### config.mk
export PLATFORM = ihp-sg13g2
export DESIGN_NAME = uc_io_sequencer_flat
export DESIGN_NICKNAME = d
export VERILOG_FILES = /design/src/rtl/uc_io_sequencer_if.sv /design/src/rtl/uc_io_sequencer.sv /design/src/flat_wrapper.sv
export SDC_FILE = /design/constraint.sdc
export NUM_CORES = 1
export LEC_CHECK = 0
export BUFFER_PORTS_ARGS = -buffer_cell sg13g2_buf_1
export CORE_AREA = 35 35 98 101
export CTS_BUF_LIST = sg13g2_buf_16
export DETAILED_ROUTE_END_ITERATION = 16
export DIE_AREA = 0 0 133 136
export GPL_TIMING_DRIVEN = 0
export HOLD_SLACK_MARGIN = 0.08
export PLACE_DENSITY_LB_ADDON = 0.08
export SYNTH_ARGS = -nofsm -noshare
export SYNTH_HDL_FRONTEND = slang
export SYNTH_SLANG_ARGS = --single-unit
### constraint.sdc
create_clock -name clk -period 1.5 [get_ports clk]
set_clock_uncertainty 0.2 [all_clocks]
set_input_delay 0.075 -clock clk [delete_from_list [all_inputs] [get_ports clk]]
set_output_delay 0.075 -clock clk [all_outputs]
set_load 0.005 [all_outputs]
### src/rtl/uc_io_sequencer_if.sv
// Peripheral transfer handshake between the io sequencer (master) and the datos-bus peripheral (slave).
interface uc_io_sequencer_if;
    logic io_req;
    logic io_wr;
    logic io_ack;

    modport master (output io_req, output io_wr, input io_ack);
    modport slave  (input io_req, input io_wr, output io_ack);
endinterface

### src/rtl/uc_io_sequencer.sv
// Control unit: decodes opcode/z into datapath selects, stalls PC across IN/OUT handshakes, guards stack depth.
// Optional IO watchdog enabled by defining UC_IO_TIMEOUT_EN.
module uc_io_sequencer #(
    parameter int unsigned STACK_DEPTH = 16
`ifdef UC_IO_TIMEOUT_EN
    , parameter int unsigned IO_TIMEOUT = 255
`endif
) (
    input  logic                 clk,
    input  logic                 reset,
    input  logic [5:0]           opcode,
    input  logic                 z,
    uc_io_sequencer_if.master    io,
    output logic                 pc_en,
    output logic                 s_inc,
    output logic                 s_stack_mux,
    output logic                 push,
    output logic                 pop,
    output logic                 we3,
    output logic                 wez,
    output logic                 s_mux_alu,
    output logic                 s_inm,
    output logic                 oe,
    output logic [2:0]           op_alu,
    output logic                 stk_ovf,
    output logic                 stk_unf,
    output logic                 io_err
);

    localparam int unsigned SP_W = $clog2(STACK_DEPTH + 1);
    localparam logic [SP_W-1:0] SP_FULL = SP_W'(STACK_DEPTH);

    localparam logic [5:0] OP_J    = 6'b010000;
    localparam logic [5:0] OP_JZ   = 6'b010001;
    localparam logic [5:0] OP_JNZ  = 6'b010010;
    localparam logic [5:0] OP_CALL = 6'b010011;
    localparam logic [5:0] OP_RET  = 6'b010100;
    localparam logic [5:0] OP_IN   = 6'b011000;
    localparam logic [5:0] OP_OUT  = 6'b011001;

    typedef enum logic [1:0] {
        RUN     = 2'd0,
        IO_WAIT = 2'd1,
        HALT    = 2'd2
    } state_t;

    state_t          state, state_nxt;
    logic [SP_W-1:0] sp, sp_nxt;
    logic            io_out_q, io_out_nxt;
    logic            stk_ovf_nxt, stk_unf_nxt;

    logic pc_en_c, push_c, pop_c, we3_c, wez_c, oe_c, io_req_c, io_wr_c;

`ifdef UC_IO_TIMEOUT_EN
    localparam int unsigned CNT_W = $clog2(IO_TIMEOUT + 1);
    localparam logic [CNT_W-1:0] TMO_LAST = CNT_W'(IO_TIMEOUT - 1);

    logic [CNT_W-1:0] cnt, cnt_nxt;
    logic             io_err_nxt;
`endif

    // State, stack depth and sticky error registers
    always_ff @(posedge clk or posedge reset) begin
        if (reset) begin
            state    <= RUN;
            sp       <= '0;
            io_out_q <= 1'b0;
            stk_ovf  <= 1'b0;
            stk_unf  <= 1'b0;
        end else begin
            state    <= state_nxt;
            sp       <= sp_nxt;
            io_out_q <= io_out_nxt;
            stk_ovf  <= stk_ovf_nxt;
            stk_unf  <= stk_unf_nxt;
        end
    end

`ifdef UC_IO_TIMEOUT_EN
    always_ff @(posedge clk or posedge reset) begin
        if (reset) begin
            cnt    <= '0;
            io_err <= 1'b0;
        end else begin
            cnt    <= cnt_nxt;
            io_err <= io_err_nxt;
        end
    end
`else
    assign io_err = 1'b0;
`endif

    // Decode and next-state
    always_comb begin
        state_nxt   = state;
        sp_nxt      = sp;
        io_out_nxt  = io_out_q;
        stk_ovf_nxt = stk_ovf;
        stk_unf_nxt = stk_unf;
        pc_en_c     = 1'b0;
        s_inc       = 1'b1;
        s_stack_mux = 1'b1;
        push_c      = 1'b0;
        pop_c       = 1'b0;
        we3_c       = 1'b0;
        wez_c       = 1'b0;
        s_mux_alu   = 1'b0;
        s_inm       = 1'b0;
        oe_c        = 1'b0;
        op_alu      = 3'b000;
        io_req_c    = 1'b0;
        io_wr_c     = 1'b0;
`ifdef UC_IO_TIMEOUT_EN
        cnt_nxt     = '0;
        io_err_nxt  = io_err;
`endif
        unique case (state)
            RUN: begin
                pc_en_c = 1'b1;
                casez (opcode)
                    6'b000???: begin
                        op_alu    = opcode[2:0];
                        s_mux_alu = 1'b1;
                        we3_c     = 1'b1;
                        wez_c     = 1'b1;
                    end
                    6'b001???: begin
                        op_alu = opcode[2:0];
                        we3_c  = 1'b1;
                        wez_c  = 1'b1;
                    end
                    OP_J:   s_inc = 1'b0;
                    OP_JZ:  s_inc = ~z;
                    OP_JNZ: s_inc = z;
                    OP_CALL: begin
                        s_inc = 1'b0;
                        if (sp == SP_FULL) begin
                            pc_en_c     = 1'b0;
                            stk_ovf_nxt = 1'b1;
                            state_nxt   = HALT;
                        end else begin
                            push_c = 1'b1;
                            sp_nxt = sp + SP_W'(1);
                        end
                    end
                    OP_RET: begin
                        s_stack_mux = 1'b0;
                        if (sp == '0) begin
                            pc_en_c     = 1'b0;
                            stk_unf_nxt = 1'b1;
                            state_nxt   = HALT;
                        end else begin
                            pop_c  = 1'b1;
                            sp_nxt = sp - SP_W'(1);
                        end
                    end
                    OP_IN, OP_OUT: begin
                        pc_en_c    = 1'b0;
                        io_out_nxt = opcode[0];
                        state_nxt  = IO_WAIT;
                    end
                    default: ;
                endcase
            end
            IO_WAIT: begin
                io_req_c = 1'b1;
                io_wr_c  = io_out_q;
                oe_c     = io_out_q;
                // An ack in the timeout cycle still completes normally
                if (io.io_ack) begin
                    pc_en_c   = 1'b1;
                    s_inm     = ~io_out_q;
                    we3_c     = ~io_out_q;
                    state_nxt = RUN;
                end
`ifdef UC_IO_TIMEOUT_EN
                else if (cnt == TMO_LAST) begin
                    pc_en_c    = 1'b1;
                    io_err_nxt = 1'b1;
                    state_nxt  = RUN;
                end else begin
                    cnt_nxt = cnt + CNT_W'(1);
                end
`endif
            end
            HALT: ;
            default: state_nxt = RUN;
        endcase
    end

    // Enables are forced low while reset is held
    assign pc_en     = pc_en_c  & ~reset;
    assign push      = push_c   & ~reset;
    assign pop       = pop_c    & ~reset;
    assign we3       = we3_c    & ~reset;
    assign wez       = wez_c    & ~reset;
    assign oe        = oe_c     & ~reset;
    assign io.io_req = io_req_c & ~reset;
    assign io.io_wr  = io_wr_c;

endmodule

### src/flat_wrapper.sv
// flat-port wrapper written by rule: the top's interface ports become plain ports
module uc_io_sequencer_flat 
#(
    parameter int unsigned STACK_DEPTH = 16

)
  (clk, reset, opcode, z, pc_en, s_inc, s_stack_mux, push, pop, we3, wez, s_mux_alu, s_inm, oe, op_alu, stk_ovf, stk_unf, io_err, io_io_req, io_io_wr, io_io_ack);
  uc_io_sequencer_if io_i ();
  input  logic clk;
  input  logic reset;
  input  logic [5:0] opcode;
  input  logic z;
  output logic pc_en;
  output logic s_inc;
  output logic s_stack_mux;
  output logic push;
  output logic pop;
  output logic we3;
  output logic wez;
  output logic s_mux_alu;
  output logic s_inm;
  output logic oe;
  output logic [2:0] op_alu;
  output logic stk_ovf;
  output logic stk_unf;
  output logic io_err;
  output wire logic [$bits(io_i.io_req)-1:0] io_io_req;
  output wire logic [$bits(io_i.io_wr)-1:0] io_io_wr;
  input wire logic [$bits(io_i.io_ack)-1:0] io_io_ack;
  assign io_io_req = io_i.io_req;
  assign io_io_wr = io_i.io_wr;
  assign io_i.io_ack = io_io_ack;
  uc_io_sequencer #(.STACK_DEPTH(STACK_DEPTH)) u_core (.clk(clk), .reset(reset), .opcode(opcode), .z(z), .io(io_i), .pc_en(pc_en), .s_inc(s_inc), .s_stack_mux(s_stack_mux), .push(push), .pop(pop), .we3(we3), .wez(wez), .s_mux_alu(s_mux_alu), .s_inm(s_inm), .oe(oe), .op_alu(op_alu), .stk_ovf(stk_ovf), .stk_unf(stk_unf), .io_err(io_err));
endmodule
==> results of run 1 <==
-- cell type report --
type                    count  area, um2  share of cell area
plain buffers               2      16.33            0.009414
clock buffers               3      136.1             0.07845
inverters                   6      32.66             0.01883
multi-input cells          70      771.1              0.4446
flip-flops and latches     10      489.9              0.2824
tie cells                   1      7.258            0.004184
repair buffers             35      281.2              0.1621
-- through the flow --
step	power, mW	setup slack (ns)
final	0.8515	0.1011
after global routing	0.8793	-0.0003448
after CTS	0.8540	0.05176
after detailed placement	0.4743	0.01027
after global placement	0.4731	0.02772
after floorplan	0.4381	0.2523
-- sequential cells by signal (all words and copies together), names as in the netlist --
register,flops
u_core.state,2
u_core.stk_ovf,1
u_core.io_out_q,1
u_core.stk_unf,1
u_core.sp,5
-- power groups by stage --
stage,Sequential [mW],Combinational (mW),Clock [mW]
floorplan,0.388,0.0505,0
global placement,0.391,0.0823,0
detailed placement,0.390,0.0842,0
CTS,0.389,0.0880,0.377
global route,0.390,0.102,0.387
finish,0.388,0.0913,0.372
-- Yosys cell counts (all sizes together) --
cell type,instances
a21o,1
a21oi,3
a221oi,3
and2,6
and4,1
buf,2
dfrbpq,10
inv,6
mux2,2
nand2,7
nand2b,4
nand3,4
nand3b,1
nand4,2
nor2,6
nor2b,2
nor3,6
nor4,7
o21ai,4
or2,2
or3,1
or4,2
tielo,1
xnor2,2
xor2,4
-- timing repair --
action                                 4_1_cts  5_1_grt
pin swaps                                    0        1
hold buffers                                 3        0
endpoints found under the hold margin        3        0
setup endpoints to repair                    1        5
setup buffers                                1        4
-- logic make-up (layout without fill, tap and decap cells) --
logic type | after synthesis | after routing | synth area share
compound gates | 11 | 11 | 0.09091
xor+xnor | 6 | 6 | 0.06612
buf+inv | 8 | 46 | 0.03719
flops | 10 | 10 | 0.3719
mux | 2 | 2 | 0.02893
other cells | 1 | 1 | 0.005510
simple gates | 51 | 51 | 0.3994
-- worst max-delay path: cells and delay by family --
kind	cells	cell delay, ns
AO/OA/AOI/OAI	2	0.19
AND/OR/NAND/NOR	3	0.63
buffers and inverters	2	0.22
-- worst max path at each step --
stage	from	endpoint	slack, ns	cells after the start
2_1_floorplan	u_core.sp[0]	u_core.sp[0]	0.25	5
3_3_place_gp	opcode[5]	pc_en	0.03	7
3_5_place_dp	opcode[5]	pc_en	0.01	7
4_1_cts	u_core.sp[0]	pc_en	0.05	6
5_1_grt	opcode[5]	u_core.sp[4]	-0.0003	7
6_report	opcode[1]	pc_en	0.10	7
-- layer usage --
metal   global-route usage  part of all wire  vias up
Metal1                   -                 -      403
Metal2             0.06009              0.53      322
Metal3             0.04299              0.47        4
Metal4                   0            0.0027        0
Metal5                   0                 0        -
==> results.py, run 1 <==
metrics = {
    "pwr": {
        "comb_power_share": 0.107,
        "internal_power_uw": 705.3,
        "powerDensity_nw_per_um2": 490.9,
        "p_seq_frac": 0.456,
        "ir_drop_v": 0.001208,
        "p_sw_uw": 146.0,
        "p_leak_nw": 135.8,
        "p_sw_frac": 0.1715,
        "clockPowerShare": 0.437,
    },
    "clocking": {
        "clkSinkCount": 10,
        "clk_pin_slew_ns": 0.02,
        "cts_resized": 0,
        "root_buffer": "buf_16",
        "cts_tree": "built",
        "cts_made_buffers": 3,
        "worstSkewPairLatency_ns": 0.12,
        "clockBufferDepth": 2,
        "htree_levels": 1,
    },
    "synth": {
        "yosysTopAreaCell": "dfrbpq_1",
        "synth_nets": 99,
        "synth-seq-cells": 10,
        "syn-instance-count": 89,
        "syn_area_um2": 1317,
        "synth_cell_type_count": 31,
        "yosysTopAreaCellShare": 0.3719,
        "yosysWarnings": 1,
        "yosys-top-cells-area": "dfrbpq_1 37%, nor4_2 5.0%, xor2_1 4.4%",
        "syn_area_per_cell_um2": 14.80,
        "yosysSeqAreaShare": 0.3719,
    },
    "sta": {
        "finalMaxSlewViolations": 0,
        "fin_crit_sh": 0.9326,
        "setup_viol": 0,
        "max_freq_ghz": 0.7149,
        "relSlewSlack": 0.8560,
        "drv_fanout": 0,
        "tns_ns": 0,
        "hold_ws_ns": 0.07929,
        "tightest_slew_ns": 0.3612,
        "fin_crit_ns": 1.399,
        "finalHoldViolCount": 0,
    },
    "finish": {
        "final_area_um2": 1735,
        "final_common_cell": "buf_1",
        "layout_common_cells": "33 x buf_1, 10 x dfrbpq_1",
        "final_cell_count_no_fill": 127,
        "drive_gt1_frac": 0.1024,
        "fillers": 248,
        "syn_to_final_growth_pct": 31.68,
        "nNetsFinal": 139,
        "final_util": 0.4561,
        "n_antenna_cell": 0,
    },
    "routing": {
        "ant_nets": 0,
        "drt_iter0_markers": 37,
        "first_pass_iters": 4,
        "wl_um": 3356,
        "wire_per_inst_um": 26.43,
        "drc": 0,
        "vias_per_cell": 5.740,
        "via_count": 729,
        "wl_metal4_um": 9,
        "metal3_length_um": 1581,
        "wl_metal2_um": 1765,
    },
    "floorplanning": {
        "die_area_um2": 18090,
        "start_util": 0.3464,
        "die_h_um": 136,
        "io_pins": 28,
        "die_w_um": 133,
        "rows": 16,
        "nWellTaps": 0,
        "coreArea_um2": 3803,
    },
    "grt": {
        "track_usage": 0.02529,
        "gr-total-overflow": 0,
        "grt_max_degree": 9,
        "grt_pass1_vias": 765,
        "antenna_found_initial": 0,
        "grt_first_pass_wirelength_um": 4975,
    },
    "setup_path": {
        "reg2reg_from": "u_core.sp[1]",
        "cp-start-kind": "primary input",
        "end_kind": "primary output",
        "reg2regPathDepth": 6,
        "critPathMaxFanout": 8,
        "path_cells": "buf_1 > nand2b_1 > nor4_2 > a21oi_1 > or2_2 > a21oi_1 > buf_1",
        "cp.arrival_ns": 1.12,
        "max_stage_delay_ns": 0.33,
        "critPathKind": "in2out",
        "cp.required_ns": 1.22,
        "r2r_setup_slack_ns": 0.14,
        "critPathSlowestCell": "nor4_2",
        "r2r_end": "u_core.sp[4]",
    },
    "placement": {
        "hpwl_um": 2774,
        "place.gp.congestion": 0.5086,
        "port_buffers": 26,
        "placed_cells": 116,
        "place_area_um2": 1513,
    },
    "hold_path": {
        "hold_path_depth": 1,
        "hold_class": "reg2reg",
        "hold_start": "u_core.stk_ovf",
        "worstHoldEndpoint": "u_core.stk_ovf",
    },
    "run_status": {
        "status": "finished clean",
    },
    "job": {
        "maxCapViolations": 0,
    },
}
No activity file was read; power rests on OpenSTA's default activity.
==> inputs of run 2 (changes only) <==
--- a/config.mk
+++ b/config.mk
@@ -5,6 +5,7 @@
 export SDC_FILE = /design/constraint.sdc
 export NUM_CORES = 1
 export LEC_CHECK = 0
+export ABC_AREA = 1
 export BUFFER_PORTS_ARGS = -buffer_cell sg13g2_buf_1
 export CORE_AREA = 35 35 98 101
 export CTS_BUF_LIST = sg13g2_buf_16
==> results.py, run 2 <==
metrics = {
    "run_status": {
        "status": "finished clean",
    },
    "floorplanning": {
        "die_area_um2": 18090,
        "start_util": 0.3559,
        "io_pins": 28,
        "die_w_um": 133,
        "nWellTaps": 0,
        "rows": 16,
        "coreArea_um2": 3803,
        "die_h_um": 136,
    },
    "routing": {
        "first_pass_iters": 4,
        "routed.top_layer": "Metal3",
        "wl_metal4_um": 0,
        "wire_per_inst_um": 22.97,
        "wl_um": 3307,
        "drc": 0,
        "drt_iter0_markers": 38,
        "wl_metal2_um": 1689,
        "ant_nets": 0,
        "vias_per_cell": 5.396,
        "via_count": 777,
        "metal3_length_um": 1618,
    },
    "sta": {
        "finalHoldViolCount": 0,
        "max_freq_ghz": 0.7186,
        "relSlewSlack": 0.9045,
        "rsz0062_at_grt": "no",
        "tns_ns": 0,
        "fin_crit_ns": 1.392,
        "hold_ws_ns": 0.09602,
        "finalMaxSlewViolations": 0,
        "drv_fanout": 0,
        "tightest_slew_ns": 0.2396,
        "setup_viol": 0,
        "fin_crit_sh": 0.9277,
    },
    "synth": {
        "yosys.area_share.simple": 0.4544,
        "yosysTopAreaCell": "dfrbpq_1",
        "yosysWarnings": 1,
        "synth_nets": 115,
        "syn-instance-count": 105,
        "syn_area_per_cell_um2": 12.89,
        "synth-xor-area-share": 0.05362,
        "yosys-top-cells-area": "dfrbpq_1 36%, nand2_1 9.7%, nor2_1 6.4%",
        "syn_area_um2": 1354,
        "synth-seq-cells": 10,
        "synthMuxAreaShare": 0,
        "synth_common_cells": "18 x nand2_1, 12 x nor2_1, 10 x dfrbpq_1, 10 x inv_1, 7 x nor3_1",
        "synth.most_common_cell": "nand2_1",
        "synth_comb_area_leader": "simple AND/OR/NAND/NOR gates",
        "yosysTopAreaCellShare": 0.3619,
        "yosysSeqAreaShare": 0.3619,
        "synthFlopType": "dfrbpq_1",
        "synth_compound_area_frac": 0.05228,
        "synth_cell_type_count": 26,
    },
    "grt": {
        "antenna_found_initial": 0,
        "grt_pass1_vias": 818,
        "track_usage": 0.02518,
        "gr-total-overflow": 0,
        "grt_max_degree": 9,
        "grt_first_pass_wirelength_um": 4939,
    },
    "finish": {
        "largest_register_ffs": 5,
        "final_common_cell": "buf_1",
        "regArea_um2": 491.7,
        "layout_common_cells": "32 x buf_1, 17 x nand2_1, 11 x nor2_1, 10 x inv_1, 9 x dfrbpq_1",
        "nNetsFinal": 156,
        "multi_input_area_um2": 765.7,
        "syn_to_final_growth_pct": 33.38,
        "top_regs": "u_core.sp: 5 flops, u_core.state: 2 flops",
        "fillers": 241,
        "n_antenna_cell": 0,
        "top_register": "u_core.sp",
        "drive_gt1_frac": 0.1250,
    },
    "clocking": {
        "clkSinkCount": 10,
        "cts_made_buffers": 3,
        "clockBufferDepth": 2,
        "htree_levels": 1,
        "root_buffer": "buf_16",
        "clk_pin_slew_ns": 0.02,
        "worstSkewPairLatency_ns": 0.12,
        "cts_tree": "built",
    },
    "setup_path": {
        "reg2reg_from": "u_core.sp[0]",
        "end_kind": "primary output",
        "r2r_setup_slack_ns": 0.23,
        "cp.arrival_ns": 1.12,
        "critPathLaunch": "u_core.sp[0]",
        "cp-start-kind": "flop",
        "critPathKind": "reg2out",
        "critPathMaxFanout": 7,
        "cp.required_ns": 1.22,
    },
    "pwr": {
        "powerDensity_nw_per_um2": 573.0,
        "ir_drop_v": 0.002520,
        "p_leak_nw": 133.6,
    },
    "placement": {
        "hpwl_um": 2747,
        "place.gp.congestion": 0.4986,
        "port_buffers": 26,
    },
    "job": {
        "maxCapViolations": 0,
    },
    "hold_path": {
        "hold_class": "in2async",
    },
}
## run 2: what timing repair did
action,CTS,global route
pin swaps,0,2
hold endpoints to repair,4,0
endpoints found under the setup margin,1,2
hold buffers,5,0
resized for setup,1,2
setup buffers,0,4
## run 2: area by class of cell
class	count	area share
Multi-Input combinational cell	79	0.4241
Sequential cell	10	0.2724
Timing Repair Buffer	36	0.1698
Clock buffer	3	0.07538
Inverter	14	0.05025
Buffer	1	0.004020
Tie cell	1	0.004020
## run 2: power by group
part	internal (mW)	total [mW]	switching, mW
registers	0.429	0.465	0.0363
clock network	0.291	0.379	0.0885
logic	0.0906	0.190	0.0993
total	0.810	1.03	0.224
## run 2: path summary, 6_finish.rpt
kind,to,cells past startpoint
setup / recovery,pc_en,8
hold / removal,u_core.state[0],2
setup reg to reg,u_core.state[1],7
hold reg to reg,u_core.sp[3],1
max in group asynchronous,u_core.sp[4],3
min in group clk,u_core.sp[3],1
## run 2: cells by family (layout without fill, tap and decap cells)
group | after synthesis | after routing
DFF | 10 | 10
AOI/OAI and AO/OA | 7 | 7
and+or+nand+nor | 67 | 67
buffers and inverters | 15 | 54
other | 1 | 1
xor gates and xnor gates | 5 | 5
## run 2: critical path: stages (launching register included)
cell      delay [ns]
dfrbpq_2        0.21
nor4_2          0.24
a21o_1          0.19
nand2_2         0.05
inv_2           0.03
nor2_2          0.07
inv_2           0.05
a21oi_1         0.06
buf_1           0.10
## run 2: per-layer routing
metal,up-vias,global-route usage
Metal1,425,-
Metal2,352,0.05603
Metal3,0,0.04573
Metal4,0,0
Metal5,-,0
## run 2: through the flow
| step | setup WS [ns] | cells | power [mW] | util | cell area [um2] |
|---|---|---|---|---|---|
| after floorplan | 0.3196 | 105 | 0.5740 | - | 1354 |
| after global placement | 0.1109 | 131 | 0.6256 | 0.4055 | 1542 |
| after detailed placement | 0.09758 | 132 | 0.6269 | 0.4074 | 1550 |
| after CTS | 0.04427 | 140 | 1.023 | 0.4656 | 1771 |
| after global routing | 0.01524 | 144 | 1.080 | 0.4747 | 1805 |
| final | 0.1085 | 144 | 1.034 | 0.4747 | 1805 |
